**src/rtl/param_binary_counter.sv**
```systemverilog
// Modulo-N up/down counter with LS161-style ENP/ENT/RCO cascading, synchronous clear,
// range-checked parallel load, and registered compare-match and wrap flags.
module param_binary_counter #(
  parameter int unsigned WIDTH     = 4,
  parameter int unsigned MODULUS   = 16,
  parameter int unsigned RESET_VAL = 0
) (
  input  logic             clk_i,
  input  logic             clr_i,
  input  logic             sclr_i,
  input  logic             load_n_i,
  input  logic [WIDTH-1:0] d_i,
  input  logic             enp_i,
  input  logic             ent_i,
  input  logic             up_i,
  input  logic [WIDTH-1:0] cmp_i,
  output logic [WIDTH-1:0] q_o,
  output logic             rco_o,
  output logic             match_o,
  output logic             wrap_o,
  output logic             ld_err_o
);

  localparam logic [WIDTH-1:0] MaxVal = WIDTH'(MODULUS - 1);
  localparam logic [WIDTH-1:0] RstVal = WIDTH'(RESET_VAL);
  // One extra bit so MODULUS == 2**WIDTH is representable in the range checks.
  localparam logic [WIDTH:0]   ModExt = (WIDTH + 1)'(MODULUS);

  logic [WIDTH-1:0] q_q, q_d;
  logic             match_q, match_d;
  logic             wrap_q, wrap_d;
  logic             ld_err_q, ld_err_d;

  logic             tc;
  logic             count_en;
  logic             d_valid;
  logic             cmp_valid;
  logic [WIDTH-1:0] q_inc;
  logic [WIDTH-1:0] q_dec;

  always_comb begin
    tc        = up_i ? (q_q == MaxVal) : (q_q == '0);
    count_en  = enp_i & ent_i;
    d_valid   = {1'b0, d_i} < ModExt;
    cmp_valid = {1'b0, cmp_i} < ModExt;
    q_inc     = (q_q == MaxVal) ? '0 : q_q + 1'b1;
    q_dec     = (q_q == '0) ? MaxVal : q_q - 1'b1;
  end

  always_comb begin
    q_d      = q_q;
    wrap_d   = 1'b0;
    ld_err_d = ld_err_q;
    if (sclr_i) begin
      q_d      = RstVal;
      ld_err_d = 1'b0;
    end else if (!load_n_i) begin
      if (d_valid) begin
        q_d = d_i;
      end else begin
        q_d      = MaxVal;
        ld_err_d = 1'b1;
      end
    end else if (count_en) begin
      q_d    = up_i ? q_inc : q_dec;
      wrap_d = tc;
    end
    // Compare against the next value so MATCH lines up with the Q it describes.
    match_d = cmp_valid & (q_d == cmp_i);
  end

  always_ff @(posedge clk_i or posedge clr_i) begin
    if (clr_i) begin
      q_q      <= RstVal;
      match_q  <= 1'b0;
      wrap_q   <= 1'b0;
      ld_err_q <= 1'b0;
    end else begin
      q_q      <= q_d;
      match_q  <= match_d;
      wrap_q   <= wrap_d;
      ld_err_q <= ld_err_d;
    end
  end

  assign q_o      = q_q;
  assign rco_o    = ent_i & tc;
  assign match_o  = match_q;
  assign wrap_o   = wrap_q;
  assign ld_err_o = ld_err_q;

endmodule

```
**config.mk**
```make
export PLATFORM = ihp-sg13g2
export DESIGN_NAME = param_binary_counter
export DESIGN_NICKNAME = d
export VERILOG_FILES = /design/src/rtl/param_binary_counter.sv
export SDC_FILE = /design/constraint.sdc
export NUM_CORES = 1
export LEC_CHECK = 0
export BUFFER_PORTS_ARGS = -buffer_cell sg13g2_buf_2
export CAP_MARGIN = 40
export CORE_AREA = 20 20 83 86
export DETAILED_ROUTE_END_ITERATION = 12
export DIE_AREA = 0 0 103 106
export GPL_TIMING_DRIVEN = 1
export PLACE_DENSITY = 0.51
export SYNTH_ARGS = -nofsm -noshare
export SYNTH_HDL_FRONTEND = slang
export SYNTH_SLANG_ARGS = --single-unit
```
**constraint.sdc**
```tcl
create_clock -name clk_i -period 2.3 [get_ports clk_i]
set_input_delay 0.575 -clock clk_i [delete_from_list [all_inputs] [get_ports clk_i]]
set_output_delay 0.575 -clock clk_i [all_outputs]
set_load 0.01 [all_outputs]
```
==> reports/metrics.cfg, run 1 <==
[outcome]
status=finished clean

[hold_path]
hp-class=reg2reg

[critical_path]
endpoint_kind=output pin
cp_slowest_cell=nor4_2
crit_arrival_ns=1.14
worst_path_largest_cell_delay_ns=0.15
critPathTopFamily=simple AND/OR/NAND/NOR gates
crit_type=in2out
critPathRequiredTime_ns=1.73
path_cells=buf_2, nor4_2, nand2_1, o21ai_1, and2_1, buf_2
cp-start-kind=input pin
cpMostUsedCell=buf_2
critPathBufInv=2
cp_max_fo=5

[synthesis]
synthFlopType=dfrbpq_1
synthCells=47
synth_comb_area_leader=simple AND/OR/NAND/NOR gates
synth_area_per_cell_um2=15.83
synth_compound_area_frac=0.1146
yosysWarnings=1
synthSimpleGateAreaFrac=0.2805
synth_cell_types=19
synth_nets=62
synth_largest_area_cell=dfrbpq_1
ys_ff_latch=6
synth.area.top_cells=dfrbpq_1 40%, xor2_1 12%, nor4_2 5.9%
synth-xor-area-share=0.1366
synth_top_area_frac=0.3951
muxShareOfSynthArea=0.02439
yosysSeqAreaShare=0.3951
yosys-top-cells-count=6 x dfrbpq_1, 6 x xor2_1
syn_area_um2=743.9

[pwr]
power.total_w=0.0002462
pwr-share-clk=0.195
pwr-share-comb=0.179
p_int_w=0.0001965
p_leak_nw=178.4
seq_power_share=0.626
p_sw_w=0.00004954
vdd_ir_drop_max_uv=2082
p_per_area_nw_per_um2=258.0
sw_frac_of_total=0.2012

[cts]
insertion_delay_ns=0.14
cts_resized=0
root_buffer=buf_2
numCtsBuffers=3
cts_num_sinks=6
htreeDepth=1
tritoncts=built
clk_pin_slew_ns=0.04
clock_path_buffers=2
cts_hold_buf=0
post-cts-setup-buffers=0

[final_layout]
nets=87
syn2layout_area_growth_pct=28.29
n_fill_cell=275
final_layout_size_suffix_gt1_frac=0.4143
antennaDiodeCount=0

[routing]
wl_metal4_um=7
wl_um=1706
wl_metal3_um=908
postRouteAntennaNets=0
viasPerCell=5.571
vias=390
first_pass_iters=4
wire_per_inst_um=24.37
wl_metal2_um=790
drc_errors=0
drt-initial-drc-count=43

[sta]
drv_slew=0
clock.fmax_mhz=582.1
layout_setup_ws_ns=0.5822
setup_tns_ns=0
rsz0062_at_grt=false
worstMarginPinSlew_ns=0.1561
setup_violations=0
period_needed_ns=1.718
relSlewSlack=0.9378
post-route-period-util=0.7469
drv_fanout=0
skew_ns=0.007361
final-hold-violation-count=0

[die]
io_pins=23
die_area_um2=10920
core_area_um2=3774
fp-row-count=16
start_util=0.1971
die_h_um=106
num_tap_cells=0
die_w_um=103

[grt]
grt_max_degree=8
grt_pass1_vias=424
grt_usage=0.02408
grt_overflow=0
grt_pass1_wl_um=2678
antenna_found_initial=0

[placed_design]
hpwl_um=1462
place_congestion=0.5285
port_buffers=21
place_ws_ns=0.5790

[flow_run]
maxCapViolCount=0

through the flow:
stage	hold slack, ns	instance area, µm²	util	cells
global route	0.4890	954.4	0.2529	70
global placement	0.4255	927.2	0.2457	67
detailed placement	0.4153	927.2	0.2457	67
finish	0.4270	954.4	0.2529	70
CTS	0.4326	954.4	0.2529	70
floorplan	0.3833	743.9	-	47
layer usage:
layer	share of wire	GRT usage
Metal4	0.0041	0
Metal3	0.53	0.04279
Metal5	0	0
Metal2	0.46	0.05517
final timing paths:
path	from	endpoint	slack [ns]	depth (start not counted)
setup / recovery	up_i	rco_o	0.58	6
hold / removal	q_o[3]	q_o[3]	0.43	2
setup reg to reg	q_o[0]	match_o	1.07	6
hold reg to reg	q_o[3]	q_o[3]	0.43	2
max in group asynchronous	clr_i	match_o	1.52	2
min in group asynchronous	clr_i	wrap_o	0.75	2
placed cells by master (no fill, tap or decap), drive strengths merged:
cell type / Yosys / final
and4: 1 / 1
xnor2: 1 / 1
a21o: 1 / 1
a21oi: 4 / 4
buf: 1 / 24
mux2: 1 / 1
dfrbpq: 6 / 6
nor4: 2 / 2
nand3: 4 / 4
inv: 4 / 4
nand2: 4 / 4
and2: 1 / 1
or3: 2 / 2
nand4: 2 / 2
tielo: 1 / 1
xor2: 6 / 6
nor2b: 2 / 2
o21ai: 4 / 4
power by group through the flow:
stage / combinational (W) / clock [W] / sequential (W)
2_1_floorplan: 0.0000232 / 0 / 0.000156
3_3_place_gp: 0.0000441 / 0 / 0.000156
3_5_place_dp: 0.0000444 / 0 / 0.000156
4_1_cts: 0.0000445 / 0.0000492 / 0.000154
5_1_grt: 0.0000495 / 0.0000551 / 0.000155
6_report: 0.0000440 / 0.0000481 / 0.000154
layout make-up:
type	instances	area, µm²	share of cell area
multi-input combinational	35	413.7	0.4335
timing repair buffer	21	190.5	0.1996
inverter	4	21.77	0.02281
tie	1	7.258	0.007605
sequential	6	293.9	0.3080
clock buffer	3	27.22	0.02852
tightest hold or removal path: cells and delay by family, from the launching register on:
kind	cells	cell delay [ns]
DFF	1	0.20
and+or+nand+nor	2	0.17
flip-flops by register name, indices dropped and copies added (netlist names):
signal	count
match_o	1
q_o	4
wrap_o	1
kinds of logic after synthesis:
| kind of cell | count (synthesis) |
|---|---|
| flops | 6 |
| compound gates | 9 |
| mux | 1 |
| xor+xnor | 7 |
| other cells | 1 |
| buf+inv | 5 |
| simple gates | 18 |
(Power assumes the default switching activity.)
==> inputs of run 2 (changes only) <==
- clock period: 2.3 -> 1.7 ns (I/O delays scaled with it)
==> run 2 against run 1 <==
Compared with the run above: clock skew shrank 0.0047 ns; first-iteration DRC count decreased by 42%; core utilization unchanged; count of clock-buffer cells in the layout stayed put; sequential power grew 36%; flip-flop and latch count unchanged; wire length grew 0.35%; sequential share of layout area unchanged; non-clock buffer count stayed put; critical endpoint unchanged; largest cell class unchanged.
==> reports/metrics.cfg, run 2 (synthesis results as in run 1) <==
[cts]
htreeDepth=1  ; unchanged
root_buffer=buf_2
tritoncts=built
insertion_delay_ns=0.14  ; about the same
clock_path_buffers=2  ; unchanged
cts_num_sinks=6  ; unchanged
post-cts-setup-buffers=0  ; unchanged
cts_resized=0  ; unchanged
numCtsBuffers=3  ; unchanged
cts_hold_buf=0  ; unchanged
clk_pin_slew_ns=0.04  ; about the same

[sta]
rsz0062_at_grt=false
skew_ns=0.002658  ; -0.004704 ns
final-hold-violation-count=0  ; unchanged
clock.fmax_mhz=689.4
worstMarginPinSlew_ns=0.1593  ; +0.003193 ns
setup_violations=0  ; unchanged
relSlewSlack=0.9365  ; -0.001273
drv_slew=0  ; unchanged
post-route-period-util=0.8532
period_needed_ns=1.450
setup_tns_ns=0  ; unchanged
drv_fanout=0  ; unchanged

[final_layout]
multi_input_area_um2=413.7  ; unchanged
final_common_cell=buf_2
n_fill_cell=275  ; unchanged
seqCellArea_um2=293.9  ; unchanged
layout_common_cells=24 x buf_2, 6 x xor2_1, 6 x dfrbpq_1
syn2layout_area_growth_pct=28.29  ; unchanged
nets=87  ; unchanged
utilization=0.2529  ; unchanged
largest_reg_flops=4  ; unchanged
final_layout_size_suffix_gt1_frac=0.4143  ; unchanged
antennaDiodeCount=0  ; unchanged

[critical_path]
crit_type=in2out
cp-start-kind=input pin
critPathRequiredTime_ns=1.27  ; -0.46 ns
critPathBufInv=2  ; unchanged
cp_slowest_cell=nor4_2
critPathTopFamily=simple AND/OR/NAND/NOR gates
path_cells=buf_2, nor4_2, nand2_1, o21ai_1, and2_1, buf_2
worst_path_largest_cell_delay_ns=0.16  ; about the same
cp_max_fo=5  ; unchanged
cpMostUsedCell=buf_2
crit_arrival_ns=1.03  ; -0.11 ns
endpoint_kind=output pin

[grt]
grt_max_degree=8  ; unchanged
grt_pass1_wl_um=2620  ; -2.2%
antenna_found_initial=0  ; unchanged
grt_overflow=0  ; unchanged
grt_pass1_vias=414  ; -2.4%
grt_usage=0.02350  ; -0.0005780

[placed_design]
place_congestion=0.5195  ; -1.7%
hpwl_um=1511  ; +3.4%
port_buffers=21  ; unchanged

[flow_run]
maxCapViolCount=0  ; unchanged

[pwr]
vdd_ir_drop_max_uv=1887  ; -9.4%
pwr-share-comb=0.181  ; +0.002
pwr-share-clk=0.191  ; -0.004
p_sw_w=0.00006609  ; +33%
p_per_area_nw_per_um2=348.1  ; +35%
p_leak_nw=177.2  ; -0.67%
p_int_w=0.0002660  ; +35%
seq_power_share=0.628  ; +0.002
sw_frac_of_total=0.1989  ; -0.002235

[die]
io_pins=23  ; unchanged
die_h_um=106  ; unchanged
core_area_um2=3774  ; unchanged
die_area_um2=10920  ; unchanged
num_tap_cells=0  ; unchanged
die_w_um=103  ; unchanged
start_util=0.1971  ; unchanged
fp-row-count=16  ; unchanged

[routing]
drt-initial-drc-count=25  ; -42%
viasPerCell=5.586  ; +0.26%
first_pass_iters=3  ; -1
drc_errors=0  ; unchanged
wl_um=1712  ; +0.35%
wire_per_inst_um=24.46  ; +0.35%
vias=391  ; +0.26%
postRouteAntennaNets=0  ; unchanged

[hold_path]
hp-class=reg2reg

[outcome]
status=finished clean

run 2: worst paths after layout:
kind | startpoint | to | slack, ns | cells after the start
worst min register to register | q_o[3] | q_o[3] | 0.41 | 2
worst min-delay path | q_o[3] | q_o[3] | 0.41 | 2
worst max-delay path | up_i | rco_o | 0.25 | 6
min in group asynchronous | clr_i | wrap_o | 0.61 | 2
worst max register to register | q_o[0] | match_o | 0.50 | 6
max in group asynchronous | clr_i | q_o[0] | 1.07 | 2
run 2: final cells by class:
| class | instances | area share |
|---|---|---|
| timing repair buffer | 21 | 0.1996 |
| sequential | 6 | 0.3080 |
| tie | 1 | 0.007605 |
| inverter | 4 | 0.02281 |
| clock buffer | 3 | 0.02852 |
| multi-input combinational | 35 | 0.4335 |
run 2: power groups by stage:
stage                     sequential (W)  clock [W]  combinational [W]
final                           0.000209  0.0000634          0.0000601
after global routing            0.000210  0.0000685          0.0000659
after CTS                       0.000209  0.0000652          0.0000605
after detailed placement        0.000211          0          0.0000603
after global placement          0.000211          0          0.0000601
after floorplan                 0.000211          0          0.0000314
run 2: per-stage QoR:
stage	power [W]	setup WS [ns]	std cells	instance area, µm²	hold WS (ns)
after floorplan	0.0002424	0.4525	47	743.9	0.3833
after global placement	0.0002707	0.2633	67	927.2	0.3898
after detailed placement	0.0002709	0.2514	67	927.2	0.4069
after CTS	0.0003344	0.2503	70	954.4	0.4185
after global routing	0.0003441	0.1848	70	954.4	0.4393
final	0.0003322	0.2495	70	954.4	0.4116
run 2: tightest hold or removal path: stages, from the launching register on:
cell      delay [ns]
dfrbpq_1        0.21
nand3_1         0.05
nand3_1         0.10
run 2: routing by layer:
metal	wire (µm)	GRT usage	up-vias
Metal4	0	0	0
Metal3	930	0.04345	0
Metal5	0	0	-
Metal2	781	0.05149	177
Metal1	-	-	214
==> inputs of run 3 (changes only) <==
- CORE_AREA: 20 20 83 86 -> 22 22 85 88
- DIE_AREA: 0 0 103 106 -> 0 0 107 110
==> run 3 against run 2 <==
Compared with the run above: sequential power barely moved; sequential share of layout area unchanged; first-iteration DRC count down 40%; total power increased by 0.41%; die area grew 7.8%; design area unchanged; clock skew about the same; flip-flop and latch count unchanged; register-to-register slack got worse by 0.02 ns.
==> reports/metrics.cfg, run 3 (synthesis results as in run 1) <==
[outcome]
status=finished clean

[pwr]
power.total_w=0.0003336  ; +0.41%
vdd_ir_drop_max_uv=1795  ; -4.9%
p_per_area_nw_per_um2=349.5  ; +0.41%
p_leak_nw=191.9  ; +8.3%

[routing]
drt-initial-drc-count=15  ; -40%
first_pass_iters=2  ; -1
drc_errors=0  ; unchanged
wire_per_inst_um=25.51  ; +4.3%
viasPerCell=5.443  ; -2.6%
wl_um=1786  ; +4.3%
postRouteAntennaNets=0  ; unchanged
wl_metal2_um=877  ; +12%
vias=381  ; -2.6%
wl_metal4_um=0  ; unchanged
wl_metal3_um=908  ; -2.4%

[critical_path]
cp-start-kind=input pin
endpoint_kind=output pin
crit_type=in2out
rr_startpoint=q_o[0]
crit_arrival_ns=1.02  ; about the same
worstSetupStartpoint=up_i
r2r_slack_ns=0.48  ; -0.02 ns
critPathRequiredTime_ns=1.27  ; about the same
cp_max_fo=5  ; unchanged

[flow_run]
maxCapViolCount=0  ; unchanged

[final_layout]
nets=87  ; unchanged
syn2layout_area_growth_pct=28.29  ; unchanged
utilization=0.2362  ; -0.01669
largest_reg_flops=4  ; unchanged
final_cells=70  ; unchanged
antennaDiodeCount=0  ; unchanged
final_common_cell=buf_2
final_layout_size_suffix_gt1_frac=0.4143  ; unchanged
layout_common_cells=24 x buf_2, 6 x xor2_1, 6 x dfrbpq_1

[grt]
antenna_found_initial=0  ; unchanged
grt_usage=0.02201  ; -0.001490
grt_pass1_wl_um=2613  ; -0.27%
grt_overflow=0  ; unchanged
grt_max_degree=8  ; unchanged
grt_pass1_vias=434  ; +4.8%

[sta]
post-route-period-util=0.8506  ; -0.002619
period_needed_ns=1.446  ; -0.004453 ns
drv_fanout=0  ; unchanged
clock.fmax_mhz=691.6  ; +0.31%
final-hold-violation-count=0  ; unchanged
relSlewSlack=0.9323  ; -0.004156
setup_violations=0  ; unchanged
drv_slew=0  ; unchanged
setup_tns_ns=0  ; unchanged
worstMarginPinSlew_ns=0.1697  ; +0.01042 ns
skew_ns=0.002540  ; -0.0001174 ns
rsz0062_at_grt=false
holdWs_ns=0.4125  ; +0.0009310 ns

[cts]
htreeDepth=1  ; unchanged
cts_resized=0  ; unchanged
clk_pin_slew_ns=0.04  ; about the same
root_buffer=buf_2
numCtsBuffers=3  ; unchanged
post-cts-setup-buffers=0  ; unchanged
cts_hold_buf=0  ; unchanged
clock_path_buffers=2  ; unchanged
insertion_delay_ns=0.14  ; about the same
cts_num_sinks=6  ; unchanged
tritoncts=built

[die]
die_h_um=110  ; +3.8%
fp-row-count=17  ; +1
num_tap_cells=0  ; unchanged
io_pins=23  ; unchanged
start_util=0.1841  ; -0.01301
core_area_um2=4041  ; +7.1%
die_w_um=107  ; +3.9%
die_area_um2=11770  ; +7.8%

[placed_design]
hpwl_um=1547  ; +2.4%
port_buffers=21  ; unchanged
dp.cells=67  ; unchanged
place_congestion=0.5059  ; -2.6%

[hold_path]
hp-class=reg2reg
holdCritStartpoint=q_o[3]

==> run 3: cell counts in the layout (fill, tap and decap cells not counted) <==
No cell type changed its count.
==> run 3: path summary, 6_finish.rpt <==
| check | end | cells after the start |
|---|---|---|
| hold reg to reg | q_o[3] | 2 |
| min in group asynchronous | wrap_o | 2 |
| max in group asynchronous | q_o[3] | 2 |
| hold / removal | q_o[3] | 2 |
| setup / recovery | rco_o | 6 |
| setup reg to reg | match_o | 6 |
==> run 3: worst max-delay path: stages <==
cell and delay (ns):
buf_2 0.08, nor4_2 0.15, nand2_1 0.08, o21ai_1 0.07, and2_1 0.12, buf_2 0.08
==> run 3: stage by stage <==
stage | setup slack [ns] | area, µm²
after detailed placement | 0.2551 | 927.2
after global placement | 0.2510 | 927.2
after global routing | 0.1662 | 954.4
after floorplan | 0.4525 | 743.9
after CTS | 0.2544 | 954.4
final | 0.2540 | 954.4
==> run 3: area by class of cell <==
type / count / area (µm²)
tie cells: 1 / 7.258
fillers: 309 / 3086
flip-flops and latches: 6 / 293.9
inverters: 4 / 21.77
clock buffers: 3 / 27.22
multi-input cells: 35 / 413.7
repair buffers: 21 / 190.5
==> run 3: routing by layer <==
layer,vias up,share of wire,global-route usage
Metal5,-,0,0
Metal4,0,0,0
Metal3,0,0.51,0.03885
Metal2,166,0.49,0.05025
Metal1,215,-,-
==> run 3: where the power goes <==
part	switching, W	internal [W]
Sequential	0.00000726	0.000201
Clock	0.0000305	0.0000346
Combinational	0.0000298	0.0000299
Total	0.0000675	0.000266
